File: src/rtl/pipeline_control_unit_if.sv
// Handshake bundle between the hazard/datapath side and pipeline_control_unit.
//   Requests (master -> slave): stall_req, flush_req, mem_req, mem_ready, halt_req
//   Controls (slave -> master): pc_we, if_id_we/flush, id_ex_we/flush,
//                               ex_mem_we/flush, mem_wb_we, halted, timeout_err
//   Perf counters (slave -> master): stall_cnt, flush_cnt, wait_cnt (CNT_W bits each)
interface pipeline_control_unit_if #(
  parameter int unsigned CNT_W = 32
);
  logic             stall_req;
  logic             flush_req;
  logic             mem_req;
  logic             mem_ready;
  logic             halt_req;

  logic             pc_we;
  logic             if_id_we;
  logic             if_id_flush;
  logic             id_ex_we;
  logic             id_ex_flush;
  logic             ex_mem_we;
  logic             ex_mem_flush;
  logic             mem_wb_we;
  logic             halted;
  logic             timeout_err;
  logic [CNT_W-1:0] stall_cnt;
  logic [CNT_W-1:0] flush_cnt;
  logic [CNT_W-1:0] wait_cnt;

  modport master (
    output stall_req, flush_req, mem_req, mem_ready, halt_req,
    input  pc_we, if_id_we, if_id_flush, id_ex_we, id_ex_flush,
           ex_mem_we, ex_mem_flush, mem_wb_we, halted, timeout_err,
           stall_cnt, flush_cnt, wait_cnt
  );

  modport slave (
    input  stall_req, flush_req, mem_req, mem_ready, halt_req,
    output pc_we, if_id_we, if_id_flush, id_ex_we, id_ex_flush,
           ex_mem_we, ex_mem_flush, mem_wb_we, halted, timeout_err,
           stall_cnt, flush_cnt, wait_cnt
  );
endinterface

File: src/rtl/pipeline_control_unit.sv
// Pipeline control for a 5-stage core: converts stall/flush/memory-wait/halt requests
// into per-stage write enables and flushes, traps on excessive memory wait and keeps
// saturating performance counters.
//   clk    : rising-edge clock
//   rst_n  : synchronous active-low reset (controls forced to we=0/flush=1 while low)
//   ctrl   : pipeline_control_unit_if.slave (requests in, controls/counters out)
module pipeline_control_unit #(
  parameter int unsigned CNT_W       = 32,
  parameter int unsigned MEM_TIMEOUT = 64
) (
  input logic                    clk,
  input logic                    rst_n,
  pipeline_control_unit_if.slave ctrl
);

  typedef enum logic [1:0] {RUN, MEM_WAIT, HALTED, ERROR} state_t;

  // Timer only needs to count up to MEM_TIMEOUT; it is idle when the trap is disabled.
  localparam int unsigned TW = (MEM_TIMEOUT > 0) ? $clog2(MEM_TIMEOUT + 1) : 1;
  localparam logic [CNT_W-1:0] CNT_MAX = '1;

  state_t          state, stateNext;
  logic [TW-1:0]   waitTimer, waitTimerNext, timerInc;
  logic [CNT_W-1:0] stallCnt, flushCnt, waitCnt;
  logic            timeoutErr;
  logic            incStall, incFlush, incWait, setErr;
  logic            freeze;

  logic pcWe, ifIdWe, ifIdFlush, idExWe, idExFlush, exMemWe, exMemFlush, memWbWe;

  always_ff @(posedge clk) begin
    if (!rst_n) begin
      state      <= RUN;
      waitTimer  <= '0;
      stallCnt   <= '0;
      flushCnt   <= '0;
      waitCnt    <= '0;
      timeoutErr <= 1'b0;
    end else begin
      state     <= stateNext;
      waitTimer <= waitTimerNext;
      if (incStall && stallCnt != CNT_MAX) stallCnt <= stallCnt + 1'b1;
      if (incFlush && flushCnt != CNT_MAX) flushCnt <= flushCnt + 1'b1;
      if (incWait  && waitCnt  != CNT_MAX) waitCnt  <= waitCnt + 1'b1;
      if (setErr) timeoutErr <= 1'b1;
    end
  end

  always_comb begin
    stateNext     = state;
    waitTimerNext = waitTimer;
    incStall      = 1'b0;
    incFlush      = 1'b0;
    incWait       = 1'b0;
    setErr        = 1'b0;
    pcWe          = 1'b1;
    ifIdWe        = 1'b1;
    ifIdFlush     = 1'b0;
    idExWe        = 1'b1;
    idExFlush     = 1'b0;
    exMemWe       = 1'b1;
    exMemFlush    = 1'b0;
    memWbWe       = 1'b1;
    timerInc      = waitTimer + 1'b1;
    // Once waiting, only mem_ready ends the freeze; in RUN a request is needed to start it.
    freeze        = (state == MEM_WAIT) ? !ctrl.mem_ready : (ctrl.mem_req && !ctrl.mem_ready);

    case (state)
      RUN, MEM_WAIT: begin
        if (freeze) begin
          {pcWe, ifIdWe, idExWe, exMemWe, memWbWe} = '0;
          incWait = 1'b1;
          // waitTimer is 0 in RUN, so timerInc is the count of frozen cycles including this one.
          if (MEM_TIMEOUT != 0 && 32'(timerInc) >= MEM_TIMEOUT) begin
            stateNext     = ERROR;
            setErr        = 1'b1;
            waitTimerNext = '0;
          end else begin
            stateNext = MEM_WAIT;
            if (MEM_TIMEOUT != 0) waitTimerNext = timerInc;
          end
        end else begin
          stateNext     = RUN;
          waitTimerNext = '0;
          if (ctrl.halt_req) begin
            {pcWe, ifIdWe, idExWe, exMemWe, memWbWe} = '0;
            stateNext = HALTED;
          end else if (ctrl.flush_req) begin
            ifIdFlush  = 1'b1;
            idExFlush  = 1'b1;
            exMemFlush = 1'b1;
            incFlush   = 1'b1;
          end else if (ctrl.stall_req) begin
            pcWe      = 1'b0;
            ifIdWe    = 1'b0;
            idExFlush = 1'b1;
            incStall  = 1'b1;
          end
        end
      end
      default: begin
        {pcWe, ifIdWe, idExWe, exMemWe, memWbWe} = '0;
      end
    endcase

    if (!rst_n) begin
      {pcWe, ifIdWe, idExWe, exMemWe, memWbWe} = '0;
      {ifIdFlush, idExFlush, exMemFlush}       = '1;
    end
  end

  assign ctrl.pc_we        = pcWe;
  assign ctrl.if_id_we     = ifIdWe;
  assign ctrl.if_id_flush  = ifIdFlush;
  assign ctrl.id_ex_we     = idExWe;
  assign ctrl.id_ex_flush  = idExFlush;
  assign ctrl.ex_mem_we    = exMemWe;
  assign ctrl.ex_mem_flush = exMemFlush;
  assign ctrl.mem_wb_we    = memWbWe;
  assign ctrl.halted       = rst_n && (state == HALTED);
  assign ctrl.timeout_err  = timeoutErr;
  assign ctrl.stall_cnt    = stallCnt;
  assign ctrl.flush_cnt    = flushCnt;
  assign ctrl.wait_cnt     = waitCnt;

endmodule
File: src/flat_wrapper.sv
// flat-port wrapper written by rule: the top's interface ports become plain ports
module pipeline_control_unit_flat 
#(
  parameter int unsigned CNT_W       = 32,
  parameter int unsigned MEM_TIMEOUT = 64
)
  (clk, rst_n, ctrl_stall_req, ctrl_flush_req, ctrl_mem_req, ctrl_mem_ready, ctrl_halt_req, ctrl_pc_we, ctrl_if_id_we, ctrl_if_id_flush, ctrl_id_ex_we, ctrl_id_ex_flush, ctrl_ex_mem_we, ctrl_ex_mem_flush, ctrl_mem_wb_we, ctrl_halted, ctrl_timeout_err, ctrl_stall_cnt, ctrl_flush_cnt, ctrl_wait_cnt);
  pipeline_control_unit_if #(.CNT_W(CNT_W)) ctrl_i ();
  input logic clk;
  input logic rst_n;
  input wire logic [$bits(ctrl_i.stall_req)-1:0] ctrl_stall_req;
  input wire logic [$bits(ctrl_i.flush_req)-1:0] ctrl_flush_req;
  input wire logic [$bits(ctrl_i.mem_req)-1:0] ctrl_mem_req;
  input wire logic [$bits(ctrl_i.mem_ready)-1:0] ctrl_mem_ready;
  input wire logic [$bits(ctrl_i.halt_req)-1:0] ctrl_halt_req;
  output wire logic [$bits(ctrl_i.pc_we)-1:0] ctrl_pc_we;
  output wire logic [$bits(ctrl_i.if_id_we)-1:0] ctrl_if_id_we;
  output wire logic [$bits(ctrl_i.if_id_flush)-1:0] ctrl_if_id_flush;
  output wire logic [$bits(ctrl_i.id_ex_we)-1:0] ctrl_id_ex_we;
  output wire logic [$bits(ctrl_i.id_ex_flush)-1:0] ctrl_id_ex_flush;
  output wire logic [$bits(ctrl_i.ex_mem_we)-1:0] ctrl_ex_mem_we;
  output wire logic [$bits(ctrl_i.ex_mem_flush)-1:0] ctrl_ex_mem_flush;
  output wire logic [$bits(ctrl_i.mem_wb_we)-1:0] ctrl_mem_wb_we;
  output wire logic [$bits(ctrl_i.halted)-1:0] ctrl_halted;
  output wire logic [$bits(ctrl_i.timeout_err)-1:0] ctrl_timeout_err;
  output wire logic [$bits(ctrl_i.stall_cnt)-1:0] ctrl_stall_cnt;
  output wire logic [$bits(ctrl_i.flush_cnt)-1:0] ctrl_flush_cnt;
  output wire logic [$bits(ctrl_i.wait_cnt)-1:0] ctrl_wait_cnt;
  assign ctrl_i.stall_req = ctrl_stall_req;
  assign ctrl_i.flush_req = ctrl_flush_req;
  assign ctrl_i.mem_req = ctrl_mem_req;
  assign ctrl_i.mem_ready = ctrl_mem_ready;
  assign ctrl_i.halt_req = ctrl_halt_req;
  assign ctrl_pc_we = ctrl_i.pc_we;
  assign ctrl_if_id_we = ctrl_i.if_id_we;
  assign ctrl_if_id_flush = ctrl_i.if_id_flush;
  assign ctrl_id_ex_we = ctrl_i.id_ex_we;
  assign ctrl_id_ex_flush = ctrl_i.id_ex_flush;
  assign ctrl_ex_mem_we = ctrl_i.ex_mem_we;
  assign ctrl_ex_mem_flush = ctrl_i.ex_mem_flush;
  assign ctrl_mem_wb_we = ctrl_i.mem_wb_we;
  assign ctrl_halted = ctrl_i.halted;
  assign ctrl_timeout_err = ctrl_i.timeout_err;
  assign ctrl_stall_cnt = ctrl_i.stall_cnt;
  assign ctrl_flush_cnt = ctrl_i.flush_cnt;
  assign ctrl_wait_cnt = ctrl_i.wait_cnt;
  pipeline_control_unit #(.CNT_W(CNT_W), .MEM_TIMEOUT(MEM_TIMEOUT)) u_core (.clk(clk), .rst_n(rst_n), .ctrl(ctrl_i));
endmodule
File: config.mk
export PLATFORM = asap7
export DESIGN_NAME = pipeline_control_unit_flat
export DESIGN_NICKNAME = d
export VERILOG_FILES = /design/src/rtl/pipeline_control_unit_if.sv /design/src/rtl/pipeline_control_unit.sv /design/src/flat_wrapper.sv
export SDC_FILE = /design/constraint.sdc
export NUM_CORES = 1
export LEC_CHECK = 0
export ABC_AREA = 0
export BUFFER_PORTS_ARGS = -buffer_cell BUFx2_ASAP7_75t_R
export CORE_MARGIN = 0.75
export CORE_UTILIZATION = 57
export CORNER = BC
export CTS_CLUSTER_SIZE = 40
export DETAILED_ROUTE_END_ITERATION = 10
export HOLD_SLACK_MARGIN = 15.0
export PLACE_DENSITY_LB_ADDON = 0.08
export SETUP_SLACK_MARGIN = 30.0
export SYNTH_ARGS = -nofsm -noshare
export SYNTH_HDL_FRONTEND = slang
export SYNTH_SLANG_ARGS = --single-unit
export TNS_END_PERCENT = 1
File: constraint.sdc
# times in ps, capacitances in fF
create_clock -name clk -period 292 [get_ports clk]
set_input_delay 14.6 -clock clk [delete_from_list [all_inputs] [get_ports clk]]
set_output_delay 14.6 -clock clk [all_outputs]
set_load 5 [all_outputs]
Word level (Yosys, flattened, before mapping)
Index checks and enable logic that the tools add are counted.
{"block": "op_classes", "n_addsub": 4, "n_lt_le_gt_ge": 1, "eq_ne": 5, "muxes": 36, "n_reduce_logical": 8}
{"cell": "$add A32 B1 Y32 const B", "n": 3}
{"cell": "$ne A32 B32 Y1 const B", "n": 3}
{"cell": "$mux W1", "n": 31}
{"cell": "$mux W7", "n": 2}
{"cell": "$add A7 B1 Y7 const B", "n": 1}
{"cell": "$ge A7 B7 Y1 const B", "n": 1}
{"cell": "$mux W2", "n": 3}
{"cell": "$logic_and A1 B1 Y1", "n": 5}
{"cell": "$eq A2 B1 Y1 const B", "n": 1}
{"cell": "$eq A2 B2 Y1 const B", "n": 1}
{"cell": "$logic_not A2 Y1", "n": 1}
{"cell": "$reduce_or A2 Y1", "n": 1}
{"cell": "$logic_not A1 Y1", "n": 1}
{"block": "word_totals", "regBits": 106, "inputBits": 7, "elab_cells": 60}

Depth between registers and ports, before layout
Gate-level depths: netlist of the first run.
{"block": "depth", "depth_word": 6, "ltp_mapped": 11, "mapped_depth_nobuf": 6}

Worst setup path after synthesis of the first run
OpenSTA, ideal clock, no wires.
{"block": "synth_path", "kind": "register -> register", "from": "register u_core.stallCnt[1], in the netlist u_core.ctrl.stall_cnt[1]", "to": "register u_core.stallCnt[30], in the netlist u_core.ctrl.stall_cnt[30]", "setup_time_ps": 15.2, "arrival_time_ps": 243.3, "slack_ps": 33.5, "stages_incl_launch_ff": 11, "path_buffers": 4, "synth_period_minus_slack_ps": 258.5, "cell_sequence": "DFFHQNx1 > OR5x1 > BUFx3 > OR3x1 > BUFx6f > OR4x1 > BUFx6f > NAND2x2 > BUFx6f > OR5x1 > AND3x2"}
{"block": "synth_between", "elab_chain_len": 2, "elab_cells_between_ends": 3, "classes_between": "add/sub (1); eq/ne (1); reduce/logical (1)"}
{"item": "from (decl)", "line_no": "pipeline_control_unit.sv:24", "rtl": "logic [CNT_W-1:0] stallCnt, flushCnt, waitCnt;"}
{"item": "from (signal assigned)", "line_no": "pipeline_control_unit.sv:42", "rtl": "if (incStall && stallCnt != CNT_MAX) stallCnt <= stallCnt + 1'b1;"}
{"item": "parallel branches: the longest is 2 deep, another holds $add A32 B1 Y32"}
Parallel ways; which one is timed is not known.
A chain may end at the register's enable or synchronous reset.

Final worst setup path of the first run
{"block": "layout_path", "from": "register u_core.flushCnt[4], in the netlist u_core.ctrl.flush_cnt[4]", "to": "register u_core.flushCnt[24], in the netlist u_core.ctrl.flush_cnt[24]"}
{"block": "layout_between", "elab_chain_len": 2, "elab_cells_between_ends": 3, "classes_between": "add/sub (1); eq/ne (1); reduce/logical (1)"}
{"item": "from (decl)", "line_no": "pipeline_control_unit.sv:24"}
{"item": "from (signal assigned)", "line_no": "pipeline_control_unit.sv:43", "rtl": "if (incFlush && flushCnt != CNT_MAX) flushCnt <= flushCnt + 1'b1;"}
{"item": "parallel branches: the longest is 2 deep, another holds $add A32 B1 Y32"}
Parallel ways; which one is timed is not known.

==> results of run 1 <==
## area by class of cell
| type | instances | area, um^2 | share of cell area |
|---|---|---|---|
| inverters | 108 | 4.72 | 0.0522 |
| clock buffers | 14 | 1.92 | 0.0213 |
| clock inverters | 2 | 0.175 | 0.00193 |
| flip-flops and latches | 105 | 30.6 | 0.338 |
| well taps | 86 | 2.51 | 0.0277 |
| repair buffers | 135 | 10.1 | 0.112 |
| multi-input cells | 379 | 40.5 | 0.447 |
## synthesized netlist by cell type
library cell  number  area share
INVx1            108       0.060
BUFx6f             5      0.0093
AND5x2             1      0.0037
NAND2x2            1      0.0019
AO21x1            13       0.015
NAND2x1           18       0.020
XNOR2x2           26       0.053
AO211x2            1      0.0030
OR5x1             20       0.030
BUFx2             21       0.020
OR4x1             43       0.056
OA21x2            10       0.013
AND2x2            27       0.030
AND3x1            39       0.044
OA31x2             1      0.0028
AOI221x1           1      0.0026
AND3x2             3      0.0039
NOR2x1            15       0.017
OA211x2           27       0.040
AOI211x1           3      0.0067
BUFx3              2      0.0022
OR2x2             20       0.022
AO22x1             1      0.0017
NAND3x1            2      0.0041
OAI21x1           38       0.057
OR3x2              1      0.0013
DFFHQNx1         105        0.39
AOI21x1            7       0.010
NOR3x1             8       0.016
AND4x1             5      0.0065
OR3x1             48       0.054
## how the worst min path moves through the flow
stage | start | endpoint | slack [ps]
global placement | rst_n | u_core.ctrl.wait_cnt[15]$_SDFFE_PN0P_ | 33
detailed placement | rst_n | u_core.ctrl.wait_cnt[15]$_SDFFE_PN0P_ | 33
floorplan | ctrl_mem_req | u_core.state[1]$_SDFFE_PN0P_ | 35
finish | rst_n | u_core.ctrl.wait_cnt[16]$_SDFFE_PN0P_ | 19
global route | rst_n | u_core.ctrl.wait_cnt[16]$_SDFFE_PN0P_ | 17
CTS | rst_n | u_core.ctrl.wait_cnt[16]$_SDFFE_PN0P_ | 17
## layer usage
metal | wire length [um] | part of all wire | track usage | up-vias
M4 | 139 | 0.093 | 0.0309 | 79
M2 | 577 | 0.39 | 0.239 | 3071
M7 | 0 | 0 | 0 | -
M3 | 724 | 0.48 | 0.210 | 357
M5 | 55 | 0.037 | 0.0389 | 0
M1 | - | - | - | 2359
M6 | 0 | 0 | 0 | 0
## state kept, by name, indices dropped and copies added (netlist names)
register,count
u_core.ctrl.stall_cnt,32
u_core.waitTimer,6
u_core.ctrl.wait_cnt,32
u_core.state,2
u_core.ctrl.timeout_err,1
u_core.ctrl.flush_cnt,32
## logic make-up after synthesis
| family | Yosys count |
|---|---|
| DFF | 105 |
| AOI/OAI and AO/OA | 102 |
| and+or+nand+nor | 251 |
| buffers and inverters | 136 |
| xor gates and xnor gates | 26 |
## worst register-to-register path, stage delays in order (launching register included)
cell and delay (ps):
DFFHQNx1 46, OR5x1 49, OR5x1 50, OR5x1 42
NOR3x1 16, AND3x1 25, OA211x2 21
## through the flow
step                instances  utilization
global route              829        0.669
CTS                       829        0.668
detailed placement        803        0.647
floorplan                 620            -
global placement          803        0.647
finish                    829        0.669
## power by group
part	switching [mW]	internal, mW
registers	0.00510	0.542
clock network	0.182	0.175
logic	0.0384	0.0237
total	0.225	0.741
## repair_timing
| item | in CTS | in global routing |
|---|---|---|
| hold endpoints to repair | 11 | 0 |
| hold buffers | 10 | 0 |
| gates resized for setup | 0 | 1 |
| setup endpoints to repair | 0 | 4 |
==> impl_metrics.toml, run 1 <==
[run_status]
status = "completed"

[cts]
h-tree-depth = 3
cts_buffer_depth = 2
clock-root-buffer = "BUFx4"
cts_tree = "built"
clkTransAtPathRegs_ps = 22
insertion_delay_ps = 49
cts_setup_buffers = 0
clock_sinks = 105
cts_buffers = 9

[die]
die-area_um2 = 174
die_h_um = 13.2
fp.dieW_um = 13.2
coreArea_um2 = 135
pin_count = 113
start_util = 0.577
row_count = 43

[critical_path]
cp-end-kind = "flop"
arrival_ps = 298
rr_startpoint = "u_core.ctrl.flush_cnt[4]$_SDFFE_PN0P_"
cp_data_required_time_ps = 334
crit_buf_inv = 0
cp.depth = 6
endpoint = "u_core.ctrl.flush_cnt[24]$_SDFFE_PN0P_"
path_delay_family = "simple AND/OR/NAND/NOR gates"
critPathLaunchType = "flop"
cp_slowest_stage_delay_ps = 49
worst_path_max_delay_cell = "OR5x1"
cp_cell_sequence = "OR5x1, OR5x1, OR5x1, NOR3x1, AND3x1, OA211x2"
reg2reg_slack_ps = 36
cp_max_fo = 7
r2r_cells = 6
critPathKind = "flop to flop"
startpoint = "u_core.ctrl.flush_cnt[4]$_SDFFE_PN0P_"
crit_top_cell = "OR5x1"
r2r_end = "u_core.ctrl.flush_cnt[24]$_SDFFE_PN0P_"

[synthesis]
synth_compound_area_frac = 0.152
synth_area_um2 = 78.1
yosys.area_share.simple = 0.311
synth_comb_area_leader = "simple AND/OR/NAND/NOR gates"
synth_cell_types = 31
ys_ff_latch = 105
synth_xor_area_frac = 0.0534
yosysWarnings = 1
postSynthCellCount = 620
syn-mean-instance-area_um2 = 0.126
seq_area_frac_synth = 0.392
synthAdderAreaFrac = 0
synth_nets = 627

[routing]
drt-vias-per-instance = 7.08
drc_errors = 0
drt_wl_total_um = 1500
ant_nets = 0
drt_iter0_markers = 121
firstDrtPassIters = 4
vias = 5866
routedWlPerCell_um = 1.81

[power_and_ir_drop]
total_power_uw = 967
power.density_mw_per_mm2 = 10700
power.leakage_nw = 57.3
irDropWorstVdd_v = 0.00537

[timing]
timing_hold_violations_final = 0
finalSetupViolCount = 0
fin_setup_tns_ps = 0
slew_headroom = 0.463
min_period_over_period = 0.876
fmax_ghz = 3.91
rsz0062_at_grt = "true"
worst_pin_slew_ps = 172
slew_viol_final = 0
finalClockSkew_ps = 3.13
holdWs_ps = 19.4
period_needed_ps = 256
worst_slack_ps = 36.2

[cells_and_area]
final_common_cell = "BUFx2"
fin_nets = 745
antennaDiodeCount = 0
drive_gt1_frac = 0.363
fillers = 755
final_area_um2 = 90.6
final_cell_mix = "BUFx2 (123), INVx1 (108), DFFHQNx1 (105), OR3x1 (48), OR4x1 (43)"
area_delta_synth_final_pct = 15.9

[grt]
overflow = 0
grt_max_degree = 86
grt_use_total = 0.106
first_global_vias = 5560
grt_pass1_wl_um = 2470

[place]
post-dp-hpwl_um = 1110
place_area_um2 = 87.6
gp_congestion = 0.561
post-place-ws_ps = 36.4
portBuffers = 112

[job]
maxCapViolCount = 0

[worst_hold_path]
whs_path_depth = 5
min_path_type = "input pin to flop"
Power figures use the tool's default switching activity.
==> run 2: changes to the inputs <==
CORE_UTILIZATION = 42   (was 57)
clock period = 210 ps   (was 292 ps; I/O delays follow)
==> run 2 against run 1 <==
  * The run now ends with setup timing unresolved
  * Combinational power rose by 85%
  * Cell count rose by 20%
  * Utilization fell by 9.7 points
  * Clock skew rose by 1.3 ps
  * Global-route usage fell by 1.1 points
  * Sequential power rose by 38%
  * Critical path depth rose by 1
  * Total power rose by 37%
  * Clock-buffer cell count fell by 1
  * Cell area rose by 16%
  * Critical endpoint is now u_core.ctrl.stall_cnt[30]$_SDFFE_PN0P_
  * Largest power group unchanged
  * Highest routed layer unchanged
==> impl_metrics.toml, run 2 (synthesis results as in run 1) <==
[timing]
slew_viol_final = 0
slew_headroom = 0.731
timing_hold_violations_final = 0
worst_slack_ps = -17.7
worst_pin_slew_ps = 86.1
fmax_ghz = 4.39
period_needed_ps = 228
finalClockSkew_ps = 4.39
rsz0062_at_grt = "true"
min_period_over_period = 1.08
finalSetupViolCount = 59

[die]
row_count = 50
coreArea_um2 = 184
die_h_um = 15.1
die-area_um2 = 229
fp.dieW_um = 15.1
start_util = 0.425
pin_count = 113

[critical_path]
critPathLaunchType = "flop"
cp_data_required_time_ps = 252
cp_max_fo = 15
cp-end-kind = "flop"
critPathKind = "flop to flop"
arrival_ps = 270

[power_and_ir_drop]
power.density_mw_per_mm2 = 12600
total_power_mw = 1.33
power.leakage_nw = 81.2
irDropWorstVdd_v = 0.00478

[cells_and_area]
finalNonFillerCells = 993
antennaDiodeCount = 0
fin_nets = 895
drive_gt1_frac = 0.486
fillers = 1056
area_delta_synth_final_pct = 34.4
final_cell_mix = "BUFx3 (159), BUFx2 (116), INVx1 (107), DFFHQNx1 (105), OR3x1 (45)"
final_common_cell = "BUFx3"

[cts]
clock-root-buffer = "BUFx4"
h-tree-depth = 3
clkTransAtPathRegs_ps = 22
cts_tree = "built"
cts_buffers = 9
clock_sinks = 105
cts_buffer_depth = 2
insertion_delay_ps = 51

[grt]
grt_pass1_wl_um = 2830
overflow = 0
grt_max_degree = 67
m2_usage = 0.211
first_global_vias = 6239
grt_use_total = 0.0947
grt-busiest-layer = "M2"
grtUsagem4 = 0.0310
use_m3 = 0.196

[routing]
drt_iter0_markers = 150
routedWlPerCell_um = 1.75
drt-vias-per-instance = 6.52
ant_nets = 0
drc_errors = 0
vias = 6472
drt_wl_total_um = 1740
firstDrtPassIters = 4

[run_status]
failed_checks = "setup timing"
status = "finished with violations"

[job]
maxCapViolCount = 0

[place]
post-dp-hpwl_um = 1360
post-place-ws_ps = -26.0
place_inst = 966
gp_congestion = 0.558
portBuffers = 112

[worst_hold_path]
min_path_type = "input pin to flop"
## run 2: per-layer routing
metal / routed length (um) / share of wire
M2: 706 / 0.41
M3: 858 / 0.49
M4: 116 / 0.067
M5: 58 / 0.033
M6: 0 / 0
M7: 0 / 0
## run 2: what timing repair did
item / 4_1_cts / 5_1_grt
pin swaps: 68 / 25
endpoints found under the setup margin: 103 / 103
setup buffers: 0 / 2
cloned: 0 / 0
hold buffers: 9 / 0
resized for setup: 34 / 4
hold endpoints to repair: 63 / 0
## run 2: worst max-delay path, cell delays in order (launching register included)
cell	delay (ps)
DFFHQNx1	41
OR5x1	40
OR3x1	26
OR4x1	34
NAND2x2	16
BUFx6f	20
OR5x1	20
AND3x2	20
## run 2: metrics by stage
stage | instance area (um^2) | setup TNS [ps] | util | hold slack (ps)
2_1_floorplan | 78.1 | -1877 | - | 31.1
3_3_place_gp | 101 | -686 | 0.551 | 39.7
3_5_place_dp | 101 | -860 | 0.551 | 40.7
4_1_cts | 105 | -386 | 0.569 | 15.5
5_1_grt | 105 | -751 | 0.572 | 15.9
6_report | 105 | -399 | 0.572 | 17.3
## run 2: worst paths after layout
check	start	to	slack (ps)	cells after the start
worst max-delay path	u_core.ctrl.stall_cnt[4]$_SDFFE_PN0P_	u_core.ctrl.stall_cnt[30]$_SDFFE_PN0P_	-18	7
worst min-delay path	rst_n	u_core.ctrl.stall_cnt[5]$_SDFFE_PN0P_	17	4
worst max register to register	u_core.ctrl.stall_cnt[4]$_SDFFE_PN0P_	u_core.ctrl.stall_cnt[30]$_SDFFE_PN0P_	-18	7
worst min register to register	u_core.ctrl.flush_cnt[31]$_SDFFE_PN0P_	u_core.ctrl.flush_cnt[31]$_SDFFE_PN0P_	41	1
## run 2: layout make-up
type                    count  area (um^2)  share of cell area
clock buffers              13         1.57              0.0150
repair buffers            285         23.9               0.228
well taps                 100         2.92              0.0278
multi-input cells         379         41.0               0.390
inverters                 108         4.77              0.0454
clock inverters             3        0.248             0.00236
flip-flops and latches    105         30.6               0.292
## run 2: where the power goes
group,switching [mW],internal (mW),leakage [nW]
sequential,0.00373,0.754,17.3
clock,0.259,0.194,1.45
combinational,0.0630,0.0519,62.4
==> run 3: changes to the inputs <==
CORE_ASPECT_RATIO = 1.2   (was not set)
==> run 3 against run 2 <==
  * The run still ends with setup timing unresolved
  * Clock power is 8.8% lower
  * Routed wire length is 3.3% higher
  * Worst hold slack better by 3.7 ps
  * Maximum frequency is 1.2% higher
  * Register-to-register slack better by 3 ps
  * Global-route usage is 0.34 points higher
  * Clock-buffer cell count stayed put
  * Non-clock buffer count is 10 lower
  * First-iteration DRC count is 16% higher
  * Combinational power is 6% lower
  * Total power is 3.4% lower
  * Critical path depth is 1 lower
==> impl_metrics.toml, run 3 (synthesis results as in run 1) <==
[routing]
m3WireLength_um = 929
drt_wl_total_um = 1800
drt-vias-per-instance = 6.60
route.m4.wl_um = 111
drt_iter0_markers = 174
routedWlPerCell_um = 1.81
firstDrtPassIters = 3
wl_m2_um = 685
ant_nets = 0
drc_errors = 0
vias = 6548

[worst_hold_path]
min_path_type = "input pin to flop"
worstHoldEndpoint = "u_core.ctrl.flush_cnt[30]$_SDFFE_PN0P_"
whs_path_depth = 6
hp-start = "ctrl_flush_req"

[cells_and_area]
finalNonFillerCells = 992
final_area_um2 = 104
final_cell_mix = "BUFx3 (147), BUFx2 (118), INVx1 (108), DFFHQNx1 (104), OR3x1 (45)"
final_common_cell = "BUFx3"
area_delta_synth_final_pct = 32.9
fin_nets = 885
utilization = 0.563
drive_gt1_frac = 0.473
fillers = 1043
antennaDiodeCount = 0

[die]
start_util = 0.423
die_h_um = 16.4
pin_count = 113
fp.dieW_um = 13.9
row_count = 55
coreArea_um2 = 184
die-area_um2 = 229

[cts]
clock-root-buffer = "BUFx4"
insertion_delay_ps = 50
cts_buffer_depth = 2
cts_buffers = 9
clkTransAtPathRegs_ps = 22
clock_sinks = 105
h-tree-depth = 3
cts_tree = "built"

[grt]
overflow = 0
grt_max_degree = 56
first_global_vias = 6488
grt_use_total = 0.0982
grt_pass1_wl_um = 2920

[timing]
timing_hold_violations_final = 0
min_period_over_period = 1.07
holdWs_ps = 21.0
worst_pin_slew_ps = 66.3
rsz0062_at_grt = "true"
worst_slack_ps = -15.0
fmax_ghz = 4.44
slew_viol_final = 0
finalClockSkew_ps = 3.47
fin_setup_tns_ps = -455
slew_headroom = 0.793
finalSetupViolCount = 58
period_needed_ps = 225

[critical_path]
critPathKind = "flop to flop"
cp_slowest_stage_delay_ps = 43
r2r_end = "u_core.ctrl.flush_cnt[23]$_SDFFE_PN0P_"
cp_cell_sequence = "OR5x1, OR5x1, OR5x1, OR3x1, OA21x2, NOR3x1"
rr_startpoint = "u_core.ctrl.flush_cnt[0]$_SDFFE_PN0P_"
cp_data_required_time_ps = 250
reg2reg_slack_ps = -15
critPathLaunchType = "flop"
crit_top_cell = "OR5x1"
r2r_cells = 6
arrival_ps = 265
worst_path_max_delay_cell = "OR5x1"
cp_max_fo = 5
cp-end-kind = "flop"

[run_status]
status = "finished with violations"
failed_checks = "setup timing"

[power_and_ir_drop]
power.leakage_nw = 79.5
irDropWorstVdd_v = 0.00384
power.density_mw_per_mm2 = 12300
total_power_mw = 1.28

[place]
post-dp-hpwl_um = 1380
portBuffers = 112
place_inst = 962
gp_congestion = 0.545
place_area_um2 = 100
post-place-ws_ps = -32.5

[job]
maxCapViolCount = 0
-- run 3: cell count changes in the layout (fill, tap and decap cells not counted), sizes merged --
cell,previous run,this run
INV,111,110
BUF,298,288
-- run 3: metal layers --
metal | up-vias | track usage | share of wire
M7 | - | 0 | 0
M2 | 3526 | 0.205 | 0.38
M3 | 301 | 0.217 | 0.52
M4 | 82 | 0.0213 | 0.062
M5 | 0 | 0.0322 | 0.039
M1 | 2639 | - | -
M6 | 0 | 0 | 0
-- run 3: what timing repair did --
action / CTS / global route
setup endpoints to repair: 105 / 105
pin swaps: 69 / 20
setup buffers: 6 / 0
endpoints found under the hold margin: 20 / 0
hold buffers: 9 / 0
resized for setup: 17 / 2
-- run 3: area by class of cell --
| class | count | area [um^2] | share of cell area |
|---|---|---|---|
| tap | 110 | 3.21 | 0.0309 |
| sequential | 105 | 30.6 | 0.295 |
| multi-input combinational | 379 | 40.6 | 0.391 |
| clock inverter | 2 | 0.146 | 0.00141 |
| timing repair buffer | 275 | 23.1 | 0.222 |
| clock buffer | 13 | 1.41 | 0.0136 |
| inverter | 108 | 4.72 | 0.0455 |
-- run 3: where the power goes --
part | switching (mW) | internal (mW)
clock | 0.249 | 0.164
combinational | 0.0605 | 0.0474
sequential | 0.00470 | 0.755
total | 0.314 | 0.966
-- run 3: how the worst max path moves through the flow --
stage	startpoint	to	slack, ps	depth (start not counted)
finish	u_core.ctrl.flush_cnt[0]$_SDFFE_PN0P_	u_core.ctrl.flush_cnt[23]$_SDFFE_PN0P_	-15	6
global route	u_core.ctrl.flush_cnt[0]$_SDFFE_PN0P_	u_core.ctrl.flush_cnt[23]$_SDFFE_PN0P_	-23	6
CTS	u_core.ctrl.flush_cnt[0]$_SDFFE_PN0P_	u_core.ctrl.flush_cnt[23]$_SDFFE_PN0P_	-17	6
detailed placement	u_core.ctrl.flush_cnt[4]$_SDFFE_PN0P_	u_core.ctrl.flush_cnt[24]$_SDFFE_PN0P_	-33	6
global placement	u_core.ctrl.flush_cnt[4]$_SDFFE_PN0P_	u_core.ctrl.flush_cnt[24]$_SDFFE_PN0P_	-32	6
floorplan	u_core.ctrl.stall_cnt[1]$_SDFFE_PN0P_	u_core.ctrl.stall_cnt[30]$_SDFFE_PN0P_	-49	10
-- run 3: worst max-delay path: cells and delay by family, from the launching register on --
| family | cells | cell delay (ps) |
|---|---|---|
| and+or+nand+nor | 5 | 156 |
| DFF | 1 | 40 |
| AOI/OAI and AO/OA | 1 | 19 |
